[src/rtl/sd_cmd_seq.sv]
// SD-card SPI-mode command sequencer: frames a 6-byte command, polls for R1
// with a bounded retry count, sends one gap byte, and owns chip select.
module sd_cmd_seq #(
  parameter int unsigned POLL_MAX = 8
) (
  input  logic        clk,
  input  logic        rst,
  input  logic        cmd_start,
  input  logic [5:0]  cmd_idx,
  input  logic [31:0] cmd_arg,
  input  logic [6:0]  cmd_crc,
  output logic        busy,
  output logic        done,
  output logic [7:0]  resp,
  output logic        timeout,
  output logic [7:0]  spi_tx,
  output logic        spi_start,
  input  logic        spi_done,
  input  logic [7:0]  spi_rx,
  output logic        sd_cs_n
);

  typedef enum logic [3:0] {
    IDLE, SETUP, SEND, WAIT_TX, POLL, WAIT_POLL, GAP, WAIT_GAP, FIN
  } state_t;

  state_t      state, next;
  logic [47:0] frame;
  logic [2:0]  k;
  logic [7:0]  poll_cnt;
  logic        poll_last;

  assign poll_last = (poll_cnt == 8'(POLL_MAX));

  always_comb begin
    next = state;
    unique case (state)
      IDLE:      if (cmd_start) next = SETUP;
      // SETUP also launches byte 0 so the first strobe lands two cycles after cmd_start.
      SETUP:     next = WAIT_TX;
      SEND:      next = WAIT_TX;
      WAIT_TX:   if (spi_done) next = (k == 3'd5) ? POLL : SEND;
      POLL:      next = WAIT_POLL;
      WAIT_POLL: if (spi_done) next = (!spi_rx[7] || poll_last) ? GAP : POLL;
      GAP:       next = WAIT_GAP;
      WAIT_GAP:  if (spi_done) next = FIN;
      FIN:       next = IDLE;
      default:   next = IDLE;
    endcase
  end

  always_ff @(posedge clk or posedge rst) begin
    if (rst) begin
      state     <= IDLE;
      busy      <= 1'b0;
      done      <= 1'b0;
      resp      <= '1;
      timeout   <= 1'b0;
      spi_tx    <= '1;
      spi_start <= 1'b0;
      sd_cs_n   <= 1'b1;
      frame     <= '1;
      k         <= '0;
      poll_cnt  <= '0;
    end else begin
      state     <= next;
      spi_start <= (state == SETUP) || (state == SEND) || (state == POLL) || (state == GAP);
      done      <= (next == FIN);
      busy      <= (next != IDLE) && (next != FIN);
      sd_cs_n   <= (next == IDLE) || (next == FIN);
      unique case (state)
        IDLE: begin
          if (cmd_start) begin
            frame   <= {2'b01, cmd_idx, cmd_arg, cmd_crc, 1'b1};
            resp    <= '1;
            timeout <= 1'b0;
            k       <= '0;
          end
        end
        SETUP, SEND: spi_tx <= frame[47:40];
        WAIT_TX: begin
          if (spi_done) begin
            frame    <= {frame[39:0], 8'hFF};
            k        <= k + 3'd1;
            poll_cnt <= '0;
          end
        end
        POLL: begin
          spi_tx   <= '1;
          poll_cnt <= poll_cnt + 8'd1;
        end
        WAIT_POLL: begin
          if (spi_done) begin
            if (!spi_rx[7]) begin
              resp <= spi_rx;
            end else if (poll_last) begin
              timeout <= 1'b1;
              resp    <= '1;
            end
          end
        end
        GAP:     spi_tx <= '1;
        default: ;
      endcase
    end
  end

endmodule

[config.mk]
export PLATFORM = ihp-sg13g2
export DESIGN_NAME = sd_cmd_seq
export DESIGN_NICKNAME = d
export VERILOG_FILES = /design/src/rtl/sd_cmd_seq.sv
export SDC_FILE = /design/constraint.sdc
export NUM_CORES = 1
export LEC_CHECK = 0
export ABC_AREA = 1
export BUFFER_PORTS_ARGS = -buffer_cell sg13g2_buf_1
export CORE_ASPECT_RATIO = 1.4
export CORE_MARGIN = 20
export CORE_UTILIZATION = 45
export DETAILED_ROUTE_END_ITERATION = 6
export GPL_TIMING_DRIVEN = 1
export PLACE_DENSITY = 0.74
export SETUP_SLACK_MARGIN = 0.1
export SLEW_MARGIN = 30
export SYNTH_ARGS = -nofsm -noshare
export SYNTH_HDL_FRONTEND = slang
export SYNTH_SLANG_ARGS = --single-unit
[constraint.sdc]
create_clock -name clk -period 5.1 [get_ports clk]
set_clock_uncertainty 0.1 [all_clocks]
set_input_delay 1.02 -clock clk [delete_from_list [all_inputs] [get_ports clk]]
set_output_delay 1.02 -clock clk [all_outputs]
set_load 0.02 [all_outputs]
==> results.toml, run 1 <==
[die]
die_h_microns = 187
n_tap_cell = 0
floorplan.die_area_sq_um = 27200
fp.dieW_microns = 145
io_pins = 78
initial_core_util = 0.463
num_rows = 38
core_sq_um = 15000

[power]
power_density_nw_per_um2 = 284
power.leakage_nw = 461
vdd.ir_drop.worst_mv = 3.59

[synth]
ys_seq_elements = 82
syn_nets = 504
yosysTopAreaCellShare = 0.577
synth_cell_types = 24
synth_area_leader_cell = "dfrbpq_1"
ys_warn_count = 1
synthCells = 447
syn_area_sq_um = 6970
avgSynthCellArea_sq_um = 15.6
seq_area_frac_synth = 0.577
synth.area.top_cells = "dfrbpq_1, nand2_1, nor2_1"

[critical_path]
path_class = "input port to async pin"
start_kind = "input port"
cp_data_arrival_time_ns = 2.22
required_ns = 5.11
crit_fanout = 8
cp-end-kind = "async pin"

[drt]
dr.pass1.iters = 4
drcViolationCount = 0
routed_wl_microns = 12700
drtIter0Drc = 137
vias = 3182
wl_metal3_microns = 5370
wl_metal4_microns = 259
wl_per_cell_microns = 22.1
vias_per_cell = 5.54
routedLengthmetal2_microns = 7070
ant_nets = 0

[clock_tree]
htree_num_levels = 4
cts_buffer_depth = 2
path_clk_slew_ns = 0.03
ctsHoldBuffers = 0
post-cts-setup-buffers = 0
cts_buffers = 17
post_cts_resized = 0
cts_tree = "built"
cts_root_buf = "buf_8"
clock-sinks = 82
clock_latency_ns = 0.30

[hold_path]
min_path_type = "flip-flop to flip-flop"

[final_layout]
layoutNonFillerInstCount = 574
fin_nets = 619
diodes = 0
syn2layout_area_growth_pct = 20.3
area.sequential_sq_um = 4020
multiInputGateArea_sq_um = 2460
nFillCells = 844
fin_util = 0.557
most-common-layout-cells = "nand2_1, buf_1, dfrbpq_1, inv_1, nor2_1"
final_common_cell = "nand2_1"
drive_gt1_frac = 0.0488

[timing]
slew_headroom = 0.864
fin_crit_sh = 0.432
setup-tns-final_ns = 0
finalCriticalPeriod_ns = 2.20
hold_viol_final = 0
finalSetupViolCount = 0
slew_violations = 0
worst_slew_pin_slew_ns = 0.341
fmax_ghz = 0.454
rsz0062_at_grt = "no"
drv_fanout = 1

[placement]
dpl.hpwl_microns = 10000
io_buffers = 77
gp_congestion = 0.575
dpl.cell_count = 543

[grt]
grt.total_usage = 0.0670
antenna_found_initial = 0
grt_pass1_wl_microns = 20400
overflow = 0
grt_pass1_vias = 3223
grt_max_degree = 17

[run]
cap_violations = 0

[status]
status = "finished, violations left"
violations = "fanout limit"
[per-stage QoR]
stage	total power [mW]	setup slack, ns	hold WS (ns)	cell area [sq um]
global route	2.49	2.77	0.197	8380
finish	2.38	2.90	0.189	8380
CTS	2.39	2.89	0.189	8380
detailed placement	1.70	2.59	0.182	7550
floorplan	1.58	2.35	0.166	6970
global placement	1.68	2.66	0.177	7550
[flip-flops by register name (all words and copies together), names as in the netlist]
name / cells
busy: 1
done: 1
frame: 47
k: 3
poll_cnt: 8
resp: 8
sd_cs_n: 1
spi_start: 1
spi_tx: 8
state: 3
timeout: 1
[per-layer routing]
metal,share of wire,vias to the layer above,GRT usage
Metal1,-,1717,-
Metal2,0.56,1415,0.179
Metal3,0.42,50,0.0981
Metal4,0.020,0,0
Metal5,0,-,0
[Yosys cell counts]
| master | number |
|---|---|
| buf_2 | 1 |
| nor2_1 | 55 |
| nor3_2 | 1 |
| inv_2 | 2 |
| nand2b_1 | 2 |
| dfrbpq_1 | 82 |
| nor2b_1 | 1 |
| nand3b_1 | 8 |
| a22oi_1 | 1 |
| nor2_2 | 3 |
| a21oi_1 | 43 |
| o21ai_1 | 30 |
| nand2_1 | 138 |
| nand4_1 | 1 |
| buf_8 | 4 |
| inv_1 | 44 |
| mux2_1 | 1 |
| inv_4 | 1 |
| nand3_1 | 11 |
| nand2b_2 | 1 |
| nor3_1 | 4 |
| buf_4 | 6 |
| nand2_2 | 3 |
| buf_1 | 4 |
[report_power, final]
group	internal [mW]	switching [mW]	total (mW)
sequential	1.16	0.0684	1.23
combinational	0.155	0.308	0.463
clock	0.477	0.210	0.687
[final timing paths]
kind                        endpoint  cells past startpoint  slack (ns)      start
min in group asynchronous  frame[33]                      2        0.88        rst
min                          resp[1]                      2        0.19    resp[1]
max                        frame[19]                      7        2.90        rst
max reg2reg                frame[42]                      9        3.33       done
max in group clk           frame[42]                      9        2.90  cmd_start
min reg2reg                  resp[1]                      2        0.19    resp[1]
[cell families (layout without fill, tap and decap cells)]
group                  Yosys count  after routing  synth area share
buffers and inverters           62            189            0.0695
AND/OR/NAND/NOR                228            228             0.254
multiplexers                     1              1           0.00260
AO/OA/AOI/OAI                   74             74            0.0966
flip-flops                      82             82             0.577
[worst max-delay path, cell delays in order]
cell and delay (ns):
buf_1 0.05, inv_1 0.08, buf_1 0.18, buf_1 0.18
buf_1 0.21, buf_1 0.25, buf_1 0.26
[area by class of cell]
cell class / instances / share of cell area
sequential: 82 / 0.480
multi-input combinational: 303 / 0.294
timing repair buffer: 111 / 0.0962
clock buffer: 17 / 0.0895
inverter: 47 / 0.0316
clock inverter: 14 / 0.00910
(Power assumes the default switching activity.)
==> run 2, diff against run 1 <==
- clock period: 5.1 -> 2.3 ns (I/O delays scaled with it)
==> run 2 against run 1 <==
Compared with the run above: the flow still finishes with violations (fanout limit); register-to-register slack worse by 2.5 ns; cell count is 0.87% higher; global-route usage is 0.30 points lower; critical path type is now flip-flop to flip-flop; sequential cell count stayed put; routed wire length is 1.3% lower; sequential power is 120% higher; worst hold slack worse by 0.0030 ns.
==> results.toml, run 2 (synthesis gave the netlist of run 1 again) <==
[power]
pwr-share-comb = 0.195
seq_power_share = 0.516
total_power_mw = 5.26
power.leakage_nw = 462
swShare = 0.244
power_density_nw_per_um2 = 626
p_int_mw = 3.98
pwr-share-clk = 0.289
p_sw_mw = 1.29
vdd.ir_drop.worst_mv = 9.97

[drt]
vias = 3183
drcViolationCount = 0
vias_per_cell = 5.50
ant_nets = 0
drtIter0Drc = 134
dr.pass1.iters = 4
wl_per_cell_microns = 21.7
routed_wl_microns = 12500

[run]
cap_violations = 0

[critical_path]
path_cells = "nor2_2 > nand3_1 > buf_1 > buf_1 > nor2_1 > a21oi_1 > nand2_1"
path_common_cell = "buf_1"
cp_data_arrival_time_ns = 1.56
required_ns = 2.37
crit_fanout = 8
path_class = "flip-flop to flip-flop"
start_kind = "flip-flop"
cp-end-kind = "flip-flop"
cpPeakStageDelay_ns = 0.32
cp_slowest_cell = "nand3_1"

[clock_tree]
htree_num_levels = 4
path_clk_slew_ns = 0.03
cts_buffer_depth = 2
cts_root_buf = "buf_8"
clock-sinks = 82
ctsHoldBuffers = 0
cts_buffers = 17
post_cts_resized = 0
cts_tree = "built"
post-cts-setup-buffers = 0
clock_latency_ns = 0.30

[placement]
gp_congestion = 0.563
dpl.hpwl_microns = 10100
io_buffers = 77

[timing]
slew_violations = 0
hold_viol_final = 0
fmax_ghz = 0.674
worst_slew_pin_slew_ns = 0.353
finalCriticalPeriod_ns = 1.48
fin_crit_sh = 0.645
rsz0062_at_grt = "no"
setup-tns-final_ns = 0
drv_fanout = 1
slew_headroom = 0.859
finalSetupViolCount = 0

[grt]
antenna_found_initial = 0
overflow = 0
grt_max_degree = 17
grt.total_usage = 0.0640
grt_pass1_vias = 3223
grt_pass1_wl_microns = 19700

[final_layout]
syn2layout_area_growth_pct = 20.8
drive_gt1_frac = 0.0501
most-common-layout-cells = "nand2_1, buf_1, dfrbpq_1, inv_1, nor2_1"
largest_register = "frame"
largest_register_ff_count = 47
final_common_cell = "nand2_1"
diodes = 0
fin_nets = 624

[status]
status = "finished, violations left"
violations = "fanout limit"

[die]
io_pins = 78
initial_core_util = 0.463
n_tap_cell = 0
die_h_microns = 187
fp.dieW_microns = 145
num_rows = 38
core_sq_um = 15000
floorplan.die_area_sq_um = 27200

[hold_path]
min_path_type = "flip-flop to flip-flop"
run 2: changes by cell type in the layout (fill, tap and decap cells not counted):
cell   change
buf_2      +1
buf_1      +4
run 2: metrics by stage:
stage	worst slack, ns	utilization	cells	area (sq um)	hold slack [ns]
6_report	0.817	0.560	579	8420	0.186
5_1_grt	0.599	0.560	579	8420	0.162
4_1_cts	0.777	0.560	579	8420	0.180
3_5_place_dp	0.600	0.505	548	7590	0.179
3_3_place_gp	0.616	0.505	548	7590	0.176
2_1_floorplan	0.111	-	447	6970	0.166
run 2: per-layer routing:
metal / wire (microns) / part of all wire / vias up / GRT usage
Metal5: 0 / 0 / - / 0
Metal4: 251 / 0.020 / 0 / 0
Metal3: 5310 / 0.42 / 57 / 0.0927
Metal2: 6970 / 0.56 / 1390 / 0.173
Metal1: - / - / 1736 / -
run 2: cell type report:
| type | count | area, sq um |
|---|---|---|
| clock buffers | 17 | 749 |
| multi-input cells | 303 | 2460 |
| repair buffers | 116 | 844 |
| inverters | 47 | 265 |
| fillers | 822 | 6620 |
| clock inverters | 14 | 76.2 |
| flip-flops and latches | 82 | 4020 |
run 2: critical path: cells and delay by family (launching register included):
family,cells,cell delay [ns]
flip-flops,1,0.22
AO/OA/AOI/OAI,1,0.07
AND/OR/NAND/NOR,4,0.59
buffers and inverters,2,0.37
run 2: worst paths after layout:
| check | start | to | slack, ns | depth (start not counted) |
|---|---|---|---|---|
| max | done | frame[24] | 0.82 | 7 |
| min | frame[28] | frame[36] | 0.19 | 2 |
| max reg2reg | done | frame[24] | 0.82 | 7 |
| min reg2reg | frame[28] | frame[36] | 0.19 | 2 |
| max in group asynchronous | rst | frame[5] | 1.16 | 4 |
| min in group asynchronous | rst | frame[3] | 0.42 | 2 |
run 2: power by group through the flow:
| stage | Combinational, mW | Sequential (mW) | Clock [mW] |
|---|---|---|---|
| 6_report | 1.03 | 2.72 | 1.52 |
| 3_3_place_gp | 0.995 | 2.72 | 0 |
| 5_1_grt | 1.17 | 2.75 | 1.60 |
| 2_1_floorplan | 0.801 | 2.71 | 0 |
| 4_1_cts | 1.04 | 2.72 | 1.54 |
| 3_5_place_dp | 1.03 | 2.74 | 0 |
==> run 3, diff against run 2 <==
- ABC_AREA: 1 -> 0
- PLACE_DENSITY: 0.74 -> 0.77
- clock period: 2.3 -> 1.3 ns (I/O delays scaled with it)
==> run 3 against run 2 <==
Compared with the run above: the run still ends with fanout limit unresolved; setup slack worse by 0.70 ns; critical path depth shrank 2; worst hold slack got worse by 0.17 ns; synthesized cell count is 1.1% lower; non-clock buffer count increased by 32; clock-buffer cell count stayed put; global-route usage up 0.58 points; first-iteration DRC count rose by 30%; sequential cell count did not move; combinational power up 100%; largest cell class unchanged.
==> results.toml, run 3 <==
[power]
vdd.ir_drop.worst_mv = 14.8
total_power_mw = 9.76
power_density_nw_per_um2 = 1090
power.leakage_nw = 453

[synth]
synthCells = 442
synth.area.top_cells = "dfrbpq_1, o21ai_1, inv_1"
yosys-top-cells-count = "inv_1, dfrbpq_1, o21ai_1"
yosysMostFrequentCell = "inv_1"
synth_comb_area_leader = "compound AO/OA/AOI/OAI gates"
synth_ff_type = "dfrbpq_1"
synthXorXnorAreaFrac = 0.00610
synth_mux_area_frac = 0.00762
yosysTopAreaCellShare = 0.562
synth_area_leader_cell = "dfrbpq_1"
seq_area_frac_synth = 0.562
ys_warn_count = 1
synth-simple-area-share = 0.106
synth_compound_area_frac = 0.194
synth_cell_types = 33
syn_area_sq_um = 7140
ys_seq_elements = 82
avgSynthCellArea_sq_um = 16.2
syn_nets = 499

[clock_tree]
clock-sinks = 82
cts_buffers = 17
htree_num_levels = 4
clock_latency_ns = 0.29
cts_tree = "built"
cts_buffer_depth = 2
path_clk_slew_ns = 0.03
cts_root_buf = "buf_8"

[drt]
drcViolationCount = 0
dr.pass1.iters = 4
drtIter0Drc = 174
vias_per_cell = 5.80
routed_wl_microns = 13900
vias = 3449
wl_per_cell_microns = 23.4
ant_nets = 0

[timing]
finalCriticalPeriod_ns = 1.18
fmax_ghz = 0.847
slew_violations = 0
whs_ns = 0.0155
fin_crit_sh = 0.908
finalSetupViolCount = 0
slew_headroom = 0.898
rsz0062_at_grt = "yes"
setup_ws_ns = 0.119
worst_slew_pin_slew_ns = 0.255
drv_fanout = 1
hold_viol_final = 0
setup-tns-final_ns = 0

[grt]
grt_pass1_vias = 3423
overflow = 0
grt_max_degree = 17
grt_pass1_wl_microns = 21800
grt.total_usage = 0.0698
antenna_found_initial = 0

[die]
fp.dieW_microns = 146
initial_core_util = 0.469
num_rows = 38
die_h_microns = 189
io_pins = 78
core_sq_um = 15200
floorplan.die_area_sq_um = 27700
n_tap_cell = 0

[placement]
place_ws_ns = -0.0195
io_buffers = 77
dpl.cell_count = 543
dpl.hpwl_microns = 10700
place_area_sq_um = 7910
gp_congestion = 0.550

[critical_path]
required_ns = 1.38
crit_fanout = 8
start_kind = "flip-flop"
timing.reg2reg.setup_slack_ns = 0.12
cp-end-kind = "flip-flop"
path_class = "flip-flop to flip-flop"
cp_data_arrival_time_ns = 1.26

[run]
cap_violations = 0

[final_layout]
most-common-layout-cells = "buf_1, inv_1, o21ai_1, dfrbpq_1, a22oi_1"
multiInputGateArea_sq_um = 2260
nFillCells = 785
layoutNonFillerInstCount = 595
final_common_cell = "buf_1"
drive_gt1_frac = 0.106
area.sequential_sq_um = 4030
diodes = 0
largest_register = "frame"
largest_register_ff_count = 47
final_area_sq_um = 8990
syn2layout_area_growth_pct = 25.9
fin_util = 0.590
fin_nets = 640

[hold_path]
min_path_type = "input port to flip-flop"

[status]
violations = "fanout limit"
status = "finished, violations left"
## run 3: cell count changes after synthesis, sizes merged, moves of 6 or more
cell,before,now
a21o,0,10
o21ai,30,75
nand3,11,5
a22oi,1,47
nand2,141,20
nor2,58,23
buf,15,26
inv,47,106
a21oi,43,6
## run 3: final timing paths
kind	start	to	depth (start not counted)
max	poll_cnt[7]	resp[2]	5
min	cmd_arg[0]	frame[8]	2
max reg2reg	poll_cnt[7]	resp[2]	5
min reg2reg	spi_tx[0]	spi_tx[0]	2
max in group asynchronous	rst	frame[23]	4
min in group asynchronous	rst	k[2]	2
## run 3: area by class of cell
cell class | instances | share of cell area
Sequential cell | 82 | 0.448
Multi-Input combinational cell | 228 | 0.251
Timing Repair Buffer | 148 | 0.144
Clock buffer | 17 | 0.0833
Inverter | 106 | 0.0650
Clock inverter | 14 | 0.00847
## run 3: worst max-delay path: stages (launching register included)
cell      delay, ns
dfrbpq_2       0.18
or4_1          0.21
nor4_2         0.19
a221oi_1       0.12
buf_2          0.14
a21o_1         0.12
## run 3: kinds of logic (layout without fill, tap and decap cells)
logic type	Yosys count	after routing
AOI/OAI and AO/OA	139	139
buffers and inverters	132	285
and+or+nand+nor	83	83
DFF	82	82
xor gates and xnor gates	3	3
muxes	3	3
## run 3: per-layer routing
layer	global-route usage	part of all wire	routed length, microns	up-vias
Metal3	0.101	0.42	5790	94
Metal2	0.189	0.55	7690	1544
Metal1	-	-	-	1811
Metal5	0	0	0	-
Metal4	0	0.032	447	0
## run 3: what timing repair did
item / CTS / global route
setup buffers: 5 / 14
resized for setup: 8 / 14
pin swaps: 7 / 16
endpoints found under the hold margin: 0 / 2
hold buffers: 0 / 2
gates cloned: 0 / 0
endpoints found under the setup margin: 54 / 62
## run 3: power breakdown
group	internal (mW)	switching, mW
logic	0.885	1.23
clock network	1.87	0.819
registers	4.64	0.318
